## config.mk

```make
export PLATFORM = asap7
export DESIGN_NAME = alu_share_sched
export DESIGN_NICKNAME = d
export VERILOG_FILES = /design/src/rtl/alu_share_sched.sv
export SDC_FILE = /design/constraint.sdc
export NUM_CORES = 1
export LEC_CHECK = 0
export BUFFER_PORTS_ARGS = -buffer_cell BUFx2_ASAP7_75t_R
export CAP_MARGIN = 20
export CORE_ASPECT_RATIO = 1.25
export CORE_UTILIZATION = 35
export CORNER = WC
export CTS_CLUSTER_DIAMETER = 5
export CTS_CLUSTER_SIZE = 12
export DETAILED_ROUTE_END_ITERATION = 7
export SLEW_MARGIN = 10
export SYNTH_ARGS = -nofsm -noshare
export SYNTH_HDL_FRONTEND = slang
export SYNTH_SLANG_ARGS = --single-unit
export TNS_END_PERCENT = 50
```

## constraint.sdc

```tcl
# times in ps, capacitances in fF
create_clock -name clk -period 730 [get_ports clk]
set_input_delay 146 -clock clk [delete_from_list [all_inputs] [get_ports clk]]
set_output_delay 146 -clock clk [all_outputs]
set_load 2 [all_outputs]
```

## src/rtl/alu_share_sched.sv

```systemverilog
// Round-robin share of one ALU between two requesters.
// kAorC ops take one execute cycle; shifts iterate one bit per cycle.
module alu_share_sched #(
    parameter int W   = 8,
    parameter int SHW = 3
) (
    input  logic         clk,
    input  logic         reset_n,
    input  logic         r0_valid,
    output logic         r0_ready,
    input  logic [2:0]   r0_inst,
    input  logic [1:0]   r0_op,
    input  logic [W-1:0] r0_a,
    input  logic [W-1:0] r0_b,
    input  logic         r1_valid,
    output logic         r1_ready,
    input  logic [2:0]   r1_inst,
    input  logic [1:0]   r1_op,
    input  logic [W-1:0] r1_a,
    input  logic [W-1:0] r1_b,
    output logic         rsp_valid,
    input  logic         rsp_ready,
    output logic         rsp_id,
    output logic [W-1:0] rsp_result,
    output logic         rsp_carry,
    output logic         rsp_err,
    output logic         busy
);

    typedef enum logic [1:0] {IDLE, EXEC, SHIFT, HOLD} state_t;

    localparam logic [2:0] kAorC = 3'b000;
    localparam logic [2:0] kSL   = 3'b011;
    localparam logic [2:0] kSR   = 3'b100;
    localparam logic [2:0] kSRO  = 3'b101;

    state_t           stateQ, stateD;
    logic             lastGrant;
    logic             grant;
    logic             accept;
    logic [2:0]       selInst;
    logic [1:0]       selOp;
    logic [W-1:0]     selA, selB;
    logic [2:0]       instQ;
    logic [1:0]       opQ;
    logic [W-1:0]     aQ, bQ;
    logic [SHW-1:0]   cnt;
    logic [W-1:0]     acc;
    logic             flag;
    logic             errQ;
    logic             idQ;
    logic             isShift;
    logic [W:0]       sum;

    always_comb begin
        grant = (r0_valid && r1_valid) ? ~lastGrant : r1_valid;
        r0_ready = (stateQ == IDLE) && r0_valid && !grant;
        r1_ready = (stateQ == IDLE) && r1_valid && grant;
        accept = r0_ready || r1_ready;
        selInst = grant ? r1_inst : r0_inst;
        selOp = grant ? r1_op : r0_op;
        selA = grant ? r1_a : r0_a;
        selB = grant ? r1_b : r0_b;
        isShift = (instQ == kSL) || (instQ == kSR) || (instQ == kSRO);
        sum = {1'b0, aQ} + {1'b0, bQ};
    end

    always_comb begin
        stateD = stateQ;
        unique case (stateQ)
            IDLE:    if (accept) stateD = EXEC;
            EXEC:    stateD = (isShift && cnt != '0) ? SHIFT : HOLD;
            SHIFT:   if (cnt == SHW'(1)) stateD = HOLD;
            HOLD:    if (rsp_ready) stateD = IDLE;
            default: stateD = IDLE;
        endcase
    end

    always_ff @(posedge clk) begin
        if (!reset_n) stateQ <= IDLE;
        else stateQ <= stateD;
    end

    always_ff @(posedge clk) begin
        if (!reset_n) begin
            lastGrant <= 1'b1;
            idQ <= 1'b0;
            instQ <= '0;
            opQ <= '0;
            aQ <= '0;
            bQ <= '0;
            cnt <= '0;
            acc <= '0;
            flag <= 1'b0;
            errQ <= 1'b0;
        end else begin
            if (accept) begin
                instQ <= selInst;
                opQ <= selOp;
                aQ <= selA;
                bQ <= selB;
                cnt <= selB[SHW-1:0];
                idQ <= grant;
                lastGrant <= grant;
            end
            case (stateQ)
                EXEC: begin
                    errQ <= 1'b0;
                    flag <= 1'b0;
                    case (instQ)
                        kAorC: begin
                            case (opQ)
                                2'd0: {flag, acc} <= sum;
                                2'd1: begin
                                    acc <= aQ - bQ;
                                    flag <= aQ < bQ;
                                end
                                2'd2: acc <= aQ & bQ;
                                default: acc <= aQ ^ bQ;
                            endcase
                        end
                        kSL, kSR, kSRO: acc <= aQ;
                        default: begin
                            acc <= '0;
                            errQ <= 1'b1;
                        end
                    endcase
                end
                SHIFT: begin
                    cnt <= cnt - 1'b1;
                    case (instQ)
                        kSL: begin
                            acc <= {acc[W-2:0], 1'b0};
                            flag <= acc[W-1];
                        end
                        kSR: begin
                            acc <= {1'b0, acc[W-1:1]};
                            flag <= acc[0];
                        end
                        kSRO: begin
                            acc <= {1'b0, acc[W-1:1]};
                            flag <= flag | acc[0];
                        end
                        default: ;
                    endcase
                end
                default: ;
            endcase
        end
    end

    assign rsp_valid = (stateQ == HOLD);
    assign rsp_id = idQ;
    assign rsp_result = acc;
    assign rsp_carry = flag;
    assign rsp_err = errQ;
    assign busy = (stateQ != IDLE);

endmodule
```

After elaboration in Yosys (flattened, before gate mapping)

Index checks and enable logic that the tools add are counted.

Add/subtract/negate cells: 3
$lt $le $gt $ge: 1
Equal/unequal tests: 14
Muxes and demuxes: 21
Bitwise gates (word level): 4
Reductions and logical operators: 23

Operators with widths:

| kind                                                | count |
|---|---|
| one-hot mux 8 bit (2 select lines)                  | 3 |
| one-hot mux 8 bit (3 select lines)                  | 1 |
| two-way mux 8 bit                                   | 2 |
| adder 8 x 8 -> 9 bit                                | 1 |
| two-way mux 3 bit                                   | 3 |
| AND 8 bit                                           | 1 |
| < comparator 8 bit                                  | 1 |
| two-way mux 2 bit                                   | 4 |
| one-hot mux 2 bit (4 select lines)                  | 1 |
| subtractor 8 bit                                    | 1 |
| XOR 8 bit                                           | 1 |
| equality test 2 bit, second input constant          | 3 |
| equality test 3 bit, second input constant          | 2 |
| logical AND 1 bit                                   | 6 |
| nonzero test 2 bit                                  | 3 |
| equality test 2 x 1 -> 1 bit, second input constant | 2 |
| logical NOT 2 bit                                   | 2 |
| two-way mux 1 bit                                   | 4 |
| inequality test 2 bit, second input constant        | 2 |
| inequality test 4 bit, second input constant        | 1 |
| one-hot mux 1 bit (2 select lines)                  | 2 |
| AND reduction 2 bit                                 | 2 |
| OR reduction 4 bit                                  | 1 |
| equality test 3 x 1 -> 1 bit, second input constant | 1 |
| 14 further kinds                                    | 16 |

Bits in registers: 38
Input port bits: 47

Longest topological paths before layout

Gate-level depths: netlist (run 1).

Depth after elaboration: 7
Gate-level depth with buffers: 10
Gate-level depth less buffers: 10

Worst setup path after synthesis (run 1)

No wires, ideal clock.

Path type: register -> register
From: register aQ[1]
To: register acc[4], in the netlist rsp_result[4]
Library setup time: 9.2 ps
Arrival: 526.3 ps
Required time: 720.8 ps
Slack: 194.5 ps
Cell stages (with the launch flop): 10
Buffers on the path: 0
Period minus slack after synthesis: 535.5 ps
Cells stage by stage: DFFHQNx1 -> INVx1 -> FAx1 -> MAJx2 -> MAJx2 -> XNOR2x2 -> AO21x1 -> AO221x1 -> OA211x2 -> OA21x2

Word-level cells in the longest chain between the ends: 4
Elaborated cells on any way between the ends: 5
Classes of those cells: 2 x add/sub; 3 x mux

Ends and longest elaborated chain:

| item                                                            | RTL line | source |
|---|---|---|
| from (decl)                                                     | 46       | `logic [W-1:0] aQ, bQ;` |
| from (signal assigned)                                          | 100      | `aQ <= selA;` |
| subtractor 8 bit / adder 8 x 8 -> 9 bit (equally long branches) | 115, 65  |  |
| one-hot mux 8 bit (3 select lines) (*)                          | 112      | `case (opQ)` |
| one-hot mux 8 bit (2 select lines) (*)                          | 110      | `case (instQ)` |
| one-hot mux 8 bit (2 select lines) (*)                          | 106      | `case (stateQ)` |
| to (signal assigned)                                            | 113      | `2'd0: {flag, acc} <= sum;` |
| to (signal assigned)                                            | 115      | `acc <= aQ - bQ;` |
| to (signal assigned)                                            | 118      | `2'd2: acc <= aQ & bQ;` |
| to (decl)                                                       | 48       | `logic [W-1:0] acc;` |

Mark *: on every way between the ends. The rest lies on a longest branch, timed or not.
A chain may end at the register's enable or synchronous reset.

Worst setup path after layout (run 1)

Same ends and word-level chain as after synthesis.

==> metrics, run 1 <==
most frequent cells in the layout BUFx2 (65), AND2x2 (61), OA211x2 (39), INVx1 (38), DFFHQNx1 (38); TNS Setup 0 ps; wire length per cell 1.99 um; CTS tree built; post-CTS sizing 0; Slew HR 41.7%; filler instances 728; share of layout cells above drive strength 1 49.4%; slowest stage delay, CP 119 ps; Power Dens Cells 4630 nW/um^2; Total Routed Length 1110 um; FF-to-FF setup slack 155 ps; clk_skew 6.58 ps; Starting Density 36.0%; Synth async-reset ratio 0%; CP endpoint kind register; Area after DPL 52.5 sq um; cts hold-fix bufs 0; Lkg Pwr 646 nW; synthesized area 49.1 sq um; CTS buffer count 5; reg2reg path depth 9; Overflow after GRT 0; peak fanout along the critical path 7; Final Cell Area 53.8 sq um; drt via density 6.75; synth unique cells 35; highest clock rate 1740 MHz; Critical Path RT 810 ps; post-synth net total 489; DP HPWL 878 um; total core area 136 sq um; Final Power 249 uW; Worst setup SP type register; flops & latches, synth 38; Yosys top cell by area DFFHQNx1; Slew @ Worst Pin 187 ps; Die X 12.6 um; global router's overall resource usage 7.12%; die area 192 sq um; first-pass GRT wire length 1780 um; Synth Flop Type DFFHQNx1; Tcrit/Tclk final 78.7%; WS Path Type register to register; most numerous cell on the critical path MAJx2; Final Hold Vio Count 0; VDD IR max 1160 uV; outcome finished clean; die height 15.2 um; WP data arrival 655 ps; DRT antenna net count 0; Syn Inst Count 440; DRC 0; post-synthesis sequential area ratio 22.6%; Syn. warnings 1; row count 48; Initial DRT Pass Iterations 4; diode count 0; clock root buffer BUFx4; largest net degree at the start of global routing 40; Clock Tree Buf Depth 2; crit path time final 575 ps; vias in the first global route 3701; Detailed Route Iter0 Violations 110; synth top area cells DFFHQNx1 (23%), AND2x2 (11%), OA211x2 (9.3%); slowest CP cell DFFHQNx1; reg2reg end rsp_result[4]; Mean Syn Cell Area 0.112 sq um; final slew viol count 0; reg-to-reg startpoint aQ[1]; end point of the critical path rsp_result[4]; max cap viols 0; Synth top area share 22.6%; most common cell after layout, fill and taps aside BUFx2; RSZ-0062 raised after global routing no; H-tree depth 2; Area growth syn-to-layout 9.53%; crit path cell chain INVx1 -> FAx1 -> MAJx2 -> MAJx2 -> XNOR2x2 -> AO21x1 -> AO221x1 -> OA211x2 -> OA21x2; final setup vio count 0; IO buf count 61; setup bufs post-CTS 0; # nets final 510; worst-skew pair later-pin latency 83 ps; # IOs 62; via count 3764; Sink Count 38; clock slew at reported path FFs 38 ps; global placer's final weighted congestion 0.546; worst min path class primary input to register; Critical Path Start aQ[1]
[kinds of logic after synthesis]
family,Yosys count,share of synthesized area [%]
fa+ha+maj,9,2.70
simple gates,157,28.3
xor+xnor,11,3.59
buf+inv,90,11.9
flops,38,22.6
compound gates,135,30.9
[report_power, final]
group / switching (mW) / internal [mW] / total (mW)
combinational: 0.0600 / 0.0659 / 0.126
clock: 0.0177 / 0.0268 / 0.0445
sequential: 0.0143 / 0.0639 / 0.0783
[critical path: cells and delay by family (launching register included)]
kind / cells / cell delay, ps
fa+ha+maj: 3 / 176
compound gates: 4 / 168
flops: 1 / 119
xor+xnor: 1 / 57
buf+inv: 1 / 53
[Yosys cell counts, types with 2 or more instances]
| master | number |
|---|---|
| XOR2x2 | 6 |
| BUFx2 | 43 |
| AND3x1 | 13 |
| AO211x2 | 2 |
| DFFHQNx1 | 38 |
| NAND2x1 | 33 |
| BUFx6f | 5 |
| OR2x2 | 5 |
| OA21x2 | 27 |
| MAJx2 | 7 |
| BUFx3 | 3 |
| FAx1 | 2 |
| AO221x1 | 6 |
| OR3x1 | 24 |
| AOI211x1 | 2 |
| NOR2x1 | 16 |
| OAI22x1 | 2 |
| AO32x1 | 7 |
| AO22x1 | 3 |
| XNOR2x2 | 5 |
| AOI21x1 | 6 |
| OA211x2 | 39 |
| AND2x2 | 61 |
| AO21x1 | 31 |
| INVx1 | 38 |
| OAI21x1 | 7 |
[worst min-delay path by stage]
stage | start | endpoint | slack (ps) | depth (start not counted)
5_1_grt | rsp_ready | stateQ[1] | 96 | 3
3_5_place_dp | rsp_err | rsp_err | 104 | 2
4_1_cts | rsp_ready | stateQ[1] | 96 | 3
2_1_floorplan | rsp_err | rsp_err | 100 | 2
6_report | rsp_ready | stateQ[1] | 96 | 3
3_3_place_gp | rsp_err | rsp_err | 104 | 2
[stage by stage]
stage | utilization (%) | setup WS (ps) | hold WS (ps) | cells
global placement | 38.5 | 178 | 104 | 550
finish | 39.4 | 155 | 96.3 | 558
detailed placement | 38.5 | 165 | 104 | 550
CTS | 39.4 | 160 | 95.6 | 558
global route | 39.4 | 141 | 95.5 | 558
floorplan | - | 194 | 99.8 | 440
[metal layers]
layer	GRT usage, %	part of all wire, %	up-vias	routed length [um]
M2	14.7	38	2032	420
M5	2.77	4.8	0	53
M1	-	-	1537	-
M3	15.3	52	152	573
M7	0	0	-	0
M6	0	0	0	0
M4	1.63	5.7	43	63
[layout make-up]
| cell class | instances | area, sq um | share of cell area [%] |
|---|---|---|---|
| timing repair buffer | 65 | 4.74 | 8.81 |
| sequential | 38 | 11.1 | 20.6 |
| tap | 96 | 2.80 | 5.20 |
| inverter | 39 | 1.72 | 3.20 |
| multi-input combinational | 312 | 32.2 | 59.8 |
| clock buffer | 8 | 1.27 | 2.36 |
[sequential cells by signal, summed over array words and instances (netlist names), 2 cells and up]
| signal | cells |
|---|---|
| instQ | 3 |
| opQ | 2 |
| rsp_result | 8 |
| bQ | 8 |
| stateQ | 2 |
| cnt | 3 |
| aQ | 8 |
No activity file was read; power rests on OpenSTA's default activity.
==> inputs of run 2 (changes only) <==
- clock period: 730 -> 512 ps (I/O delays scaled with it)
==> metrics, run 2 (same netlist as run 1, synthesis figures left out) <==
outcome finished clean (unchanged); slowest stage delay, CP 94 ps (was 119 ps); HP Start rsp_ready (unchanged); worst-skew pair later-pin latency 81 ps (was 83 ps); reg-to-reg startpoint bQ[0] (was aQ[1]); final slew viol count 0 (unchanged); Clock Tree Buf Depth 2 (unchanged); peak fanout along the critical path 3 (was 7); WS Path Type register to register (unchanged); placed cell count 565 (was 550); via count 3877 (was 3764); vias in the first global route 3748 (was 3701); # nets final 526 (was 510); filler instances 704 (was 728); Final Hold Vio Count 0 (unchanged); clk_skew 5.81 ps (was 6.58 ps); CTS tree built (unchanged); drt via density 6.75 (about the same); Slew @ Worst Pin 182 ps (was 187 ps); Slew HR 43.2% (was 41.7%); WP data arrival 574 ps (was 655 ps); die area 192 sq um (unchanged); clock slew at reported path FFs 35 ps (was 38 ps); RSZ-0062 raised after global routing no (unchanged); Die X 12.6 um (unchanged); VDD IR max 1460 uV (was 1160 uV); share of layout cells above drive strength 1 51.5% (was 49.4%); total core area 136 sq um (unchanged); Overflow after GRT 0 (unchanged); wire length per cell 1.95 um (was 1.99 um); diode count 0 (unchanged); clock root buffer BUFx4 (unchanged); slowest CP cell DFFHQNx1 (unchanged); # IOs 62 (unchanged); H-tree depth 2 (unchanged); Lkg Pwr 660 nW (was 646 nW); CTS buffer count 5 (unchanged); DP HPWL 912 um (was 878 um); final setup vio count 0 (unchanged); Initial DRT Pass Iterations 4 (unchanged); Detailed Route Iter0 Violations 113 (was 110); largest net degree at the start of global routing 40 (unchanged); max cap viols 0 (unchanged); Total Routed Length 1120 um (was 1110 um); Tcrit/Tclk final 96.6% (was 78.7%); Critical Path RT 591 ps (was 810 ps); Worst setup SP type register (unchanged); Buf/Inv on CP 2 (was 1); IO buf count 61 (unchanged); most common cell after layout, fill and taps aside BUFx2 (unchanged); crit path time final 495 ps (was 575 ps); Final Power 344 uW (was 249 uW); CP endpoint kind register (unchanged); die height 15.2 um (unchanged); DRC 0 (unchanged); Area growth syn-to-layout 11.3% (was 9.53%); Cell Count, Final, Fillers Out 574 (was 558); Power Dens Cells 6290 nW/um^2 (was 4630 nW/um^2); worst min path class primary input to register (unchanged); global placer's final weighted congestion 0.557 (was 0.546); global router's overall resource usage 7.13% (was 7.12%); cts hold-fix bufs 0 (unchanged); CP delay by family, top adder cells (unchanged); DRT antenna net count 0 (unchanged); crit path cell chain INVx1 -> AND2x2 -> FAx1 -> INVx1 -> MAJx2 -> MAJx2 -> NAND2x1 -> XNOR2x2 -> OA211x2 -> OA21x2 (was INVx1 -> FAx1 -> MAJx2 -> MAJx2 -> XNOR2x2 -> AO21x1 -> AO221x1 -> OA211x2 -> OA21x2); row count 48 (unchanged); Sink Count 38 (unchanged); first-pass GRT wire length 1780 um (about the same); most frequent cells in the layout BUFx2 (80), AND2x2 (61), OA211x2 (39), DFFHQNx1 (38), INVx1 (36) (was BUFx2 (65), AND2x2 (61), OA211x2 (39), INVx1 (38), DFFHQNx1 (38)); utilization after layout 40.0% (was 39.4%); highest clock rate 2020 MHz (was 1740 MHz); Critical Path Start bQ[0] (was aQ[1]); Starting Density 36.0% (unchanged)
[run 2: cell types whose count changed in the layout (fill, tap and decap cells not counted)]
cell,previous run,this run
BUFx2,65,80
BUFx24,1,0
BUFx3,0,2
INVx1,38,36
INVx2,1,3
[run 2: per-layer routing]
metal / up-vias / wire (um) / part of all wire (%) / track usage (%)
M7: - / 0 / 0 / 0
M1: 1568 / - / - / -
M2: 2077 / 399 / 36 / 13.8
M4: 43 / 70 / 6.3 / 1.63
M6: 0 / 0 / 0 / 0
M5: 0 / 53 / 4.7 / 2.81
M3: 189 / 594 / 53 / 16.1
[run 2: cell type report]
class,instances,area [sq um],area share [%]
Multi-Input combinational cell,312,32.2,58.9
Tap cell,96,2.80,5.12
Clock buffer,8,0.904,1.65
Sequential cell,38,11.1,20.3
Timing Repair Buffer,81,5.93,10.9
Inverter,39,1.75,3.20
[run 2: metrics by stage]
step	cell area (sq um)	setup TNS [ps]	setup slack (ps)	hold slack, ps
2_1_floorplan	49.1	-8.94	-8.94	99.8
3_3_place_gp	53.7	0	19.6	104
3_5_place_dp	53.7	0	15.2	105
4_1_cts	54.6	0	9.21	53.3
5_1_grt	54.6	0	0.129	53.2
6_report	54.6	0	17.3	56.6
[run 2: worst register-to-register path, stage delays in order, from the launching register on]
cell and delay (ps):
DFFHQNx1 94, INVx1 23, AND2x2 36, FAx1 48
INVx1 34, MAJx2 51, MAJx2 44, NAND2x1 20
XNOR2x2 58, OA211x2 48, OA21x2 37
[run 2: final timing paths]
kind | to | slack [ps] | cells past startpoint
worst max-delay path | rsp_result[4] | 17 | 10
worst min-delay path | stateQ[1] | 57 | 3
worst max register to register | rsp_result[4] | 17 | 10
worst min register to register | rsp_err | 105 | 2
[run 2: power breakdown]
group	internal (mW)	switching, mW
clock	0.0244	0.0228
combinational	0.0976	0.0914
sequential	0.0911	0.0158
[run 2: repair_timing]
item | 4_1_cts | 5_1_grt
setup buffers | 0 | 1
endpoints found under the setup margin | 0 | 1
resized for setup | 0 | 1
==> inputs of run 3 (changes only) <==
- clock period: 512 -> 577 ps (I/O delays scaled with it)
==> metrics, run 3 (same netlist as run 1, synthesis figures left out) <==
drt via density 6.74 (was 6.75); clk_skew 6.29 ps (was 5.81 ps); vias in the first global route 3636 (was 3748); DP HPWL 875 um (was 912 um); largest net degree at the start of global routing 40 (unchanged); cts hold-fix bufs 0 (unchanged); final slew viol count 0 (unchanged); setup bufs post-CTS 0 (unchanged); global placer's final weighted congestion 0.557 (unchanged); via count 3802 (was 3877); # IOs 62 (unchanged); CTS tree built (unchanged); Initial DRT Pass Iterations 4 (unchanged); post-CTS sizing 0 (unchanged); Area growth syn-to-layout 10.5% (was 11.3%); Slew @ Worst Pin 185 ps (was 182 ps); crit path time final 525 ps (was 495 ps); outcome finished clean (unchanged); DRT antenna net count 0 (unchanged); highest clock rate 1910 MHz (was 2020 MHz); peak fanout along the critical path 4 (was 3); Starting Density 36.0% (unchanged); CTS buffer count 5 (unchanged); Slew HR 42.1% (was 43.2%); diode count 0 (unchanged); Total Routed Length 1110 um (was 1120 um); die area 192 sq um (unchanged); TNS Setup 0 ps (unchanged); Power Dens Cells 5830 nW/um^2 (was 6290 nW/um^2); row count 48 (unchanged); crit path cell chain NOR2x1 -> FAx1 -> MAJx2 -> MAJx2 -> XNOR2x2 -> AO21x1 -> AO221x1 -> OA211x2 -> OA21x2 (was INVx1 -> AND2x2 -> FAx1 -> INVx1 -> MAJx2 -> MAJx2 -> NAND2x1 -> XNOR2x2 -> OA211x2 -> OA21x2); total core area 136 sq um (unchanged); GR peak layer M3 (unchanged); Die X 12.6 um (unchanged); CP endpoint kind register (unchanged); share of layout cells above drive strength 1 50.0% (was 51.5%); hold slack 67.8 ps (was 56.6 ps); WP data arrival 606 ps (was 574 ps); slowest CP cell DFFHQNx1 (unchanged); GR Util M2 14.8% (was 13.8%); clock slew at reported path FFs 37 ps (was 35 ps); Buf/Inv on CP 0 (was 2); Lkg Pwr 654 nW (was 660 nW); DRC 0 (unchanged); filler instances 695 (was 704); wire length per cell 1.97 um (was 1.95 um); GR Util M4 1.59% (was 1.63%); die height 15.2 um (unchanged); worst-skew pair later-pin latency 83 ps (was 81 ps); most common cell after layout, fill and taps aside BUFx2 (unchanged); most numerous cell on the critical path MAJx2; IO buf count 61 (unchanged); Sink Count 38 (unchanged); WS Path Type register to register (unchanged); most frequent cells in the layout BUFx2 (70), AND2x2 (61), OA211x2 (39), INVx1 (38), DFFHQNx1 (38) (was BUFx2 (80), AND2x2 (61), OA211x2 (39), DFFHQNx1 (38), INVx1 (36)); final setup vio count 0 (unchanged); FF-to-FF setup slack 52 ps (was 17 ps); GR Util M3 15.5% (was 16.1%); slowest stage delay, CP 100 ps (was 94 ps); Worst setup SP type register (unchanged); RSZ-0062 raised after global routing no (unchanged); CP delay by family, top adder cells (unchanged); max cap viols 0 (unchanged); worst min path class primary input to register (unchanged); Critical Path RT 658 ps (was 591 ps); Clock Tree Buf Depth 2 (unchanged); Overflow after GRT 0 (unchanged); global router's overall resource usage 7.18% (was 7.13%); VDD IR max 1480 uV (was 1460 uV); # nets final 516 (was 526); H-tree depth 2 (unchanged); Tcrit/Tclk final 90.9% (was 96.6%); Final Hold Vio Count 0 (unchanged); clock root buffer BUFx4 (unchanged); Detailed Route Iter0 Violations 123 (was 113); first-pass GRT wire length 1780 um (about the same)
-- run 3: cell count changes in the layout (fill, tap and decap cells not counted), sizes merged --
cell	previous run	this run
BUF	89	79
-- run 3: tightest hold or removal path: cells and delay by family --
| family | cells | cell delay, ps |
|---|---|---|
| buffers and inverters | 1 | 23 |
| AND/OR/NAND/NOR | 2 | 36 |
-- run 3: worst paths after layout --
check | start | endpoint | depth (start not counted)
max | bQ[0] | rsp_result[4] | 9
min | rsp_ready | stateQ[1] | 3
max reg2reg | bQ[0] | rsp_result[4] | 9
min reg2reg | rsp_err | rsp_err | 2
-- run 3: metrics by stage --
step	worst slack, ps	instances	util [%]	total power [mW]	area [sq um]
2_1_floorplan	41.5	440	-	0.247	49.1
3_3_place_gp	65.7	556	38.8	0.261	53.0
3_5_place_dp	60.3	556	38.8	0.262	53.0
4_1_cts	54.7	564	39.7	0.317	54.2
5_1_grt	39.4	564	39.7	0.328	54.2
6_report	52.4	564	39.7	0.316	54.2
-- run 3: per-layer routing --
metal | up-vias | routed length [um]
M1 | 1548 | -
M2 | 2023 | 412
M3 | 186 | 573
M4 | 45 | 70
M5 | 0 | 55
M6 | 0 | 0
M7 | - | 0
-- run 3: layout make-up --
type                       instances  area, sq um  share of cell area [%]
multi-input combinational        312         32.2                    59.3
clock buffer                       8         1.27                    2.34
timing repair buffer              71         5.19                    9.57
inverter                          39         1.72                    3.17
tap                               96         2.80                    5.16
sequential                        38         11.1                    20.4
-- run 3: where the power goes --
group	internal, mW	switching, mW
Clock	0.0340	0.0222
Sequential	0.0808	0.0145
Combinational	0.0845	0.0796
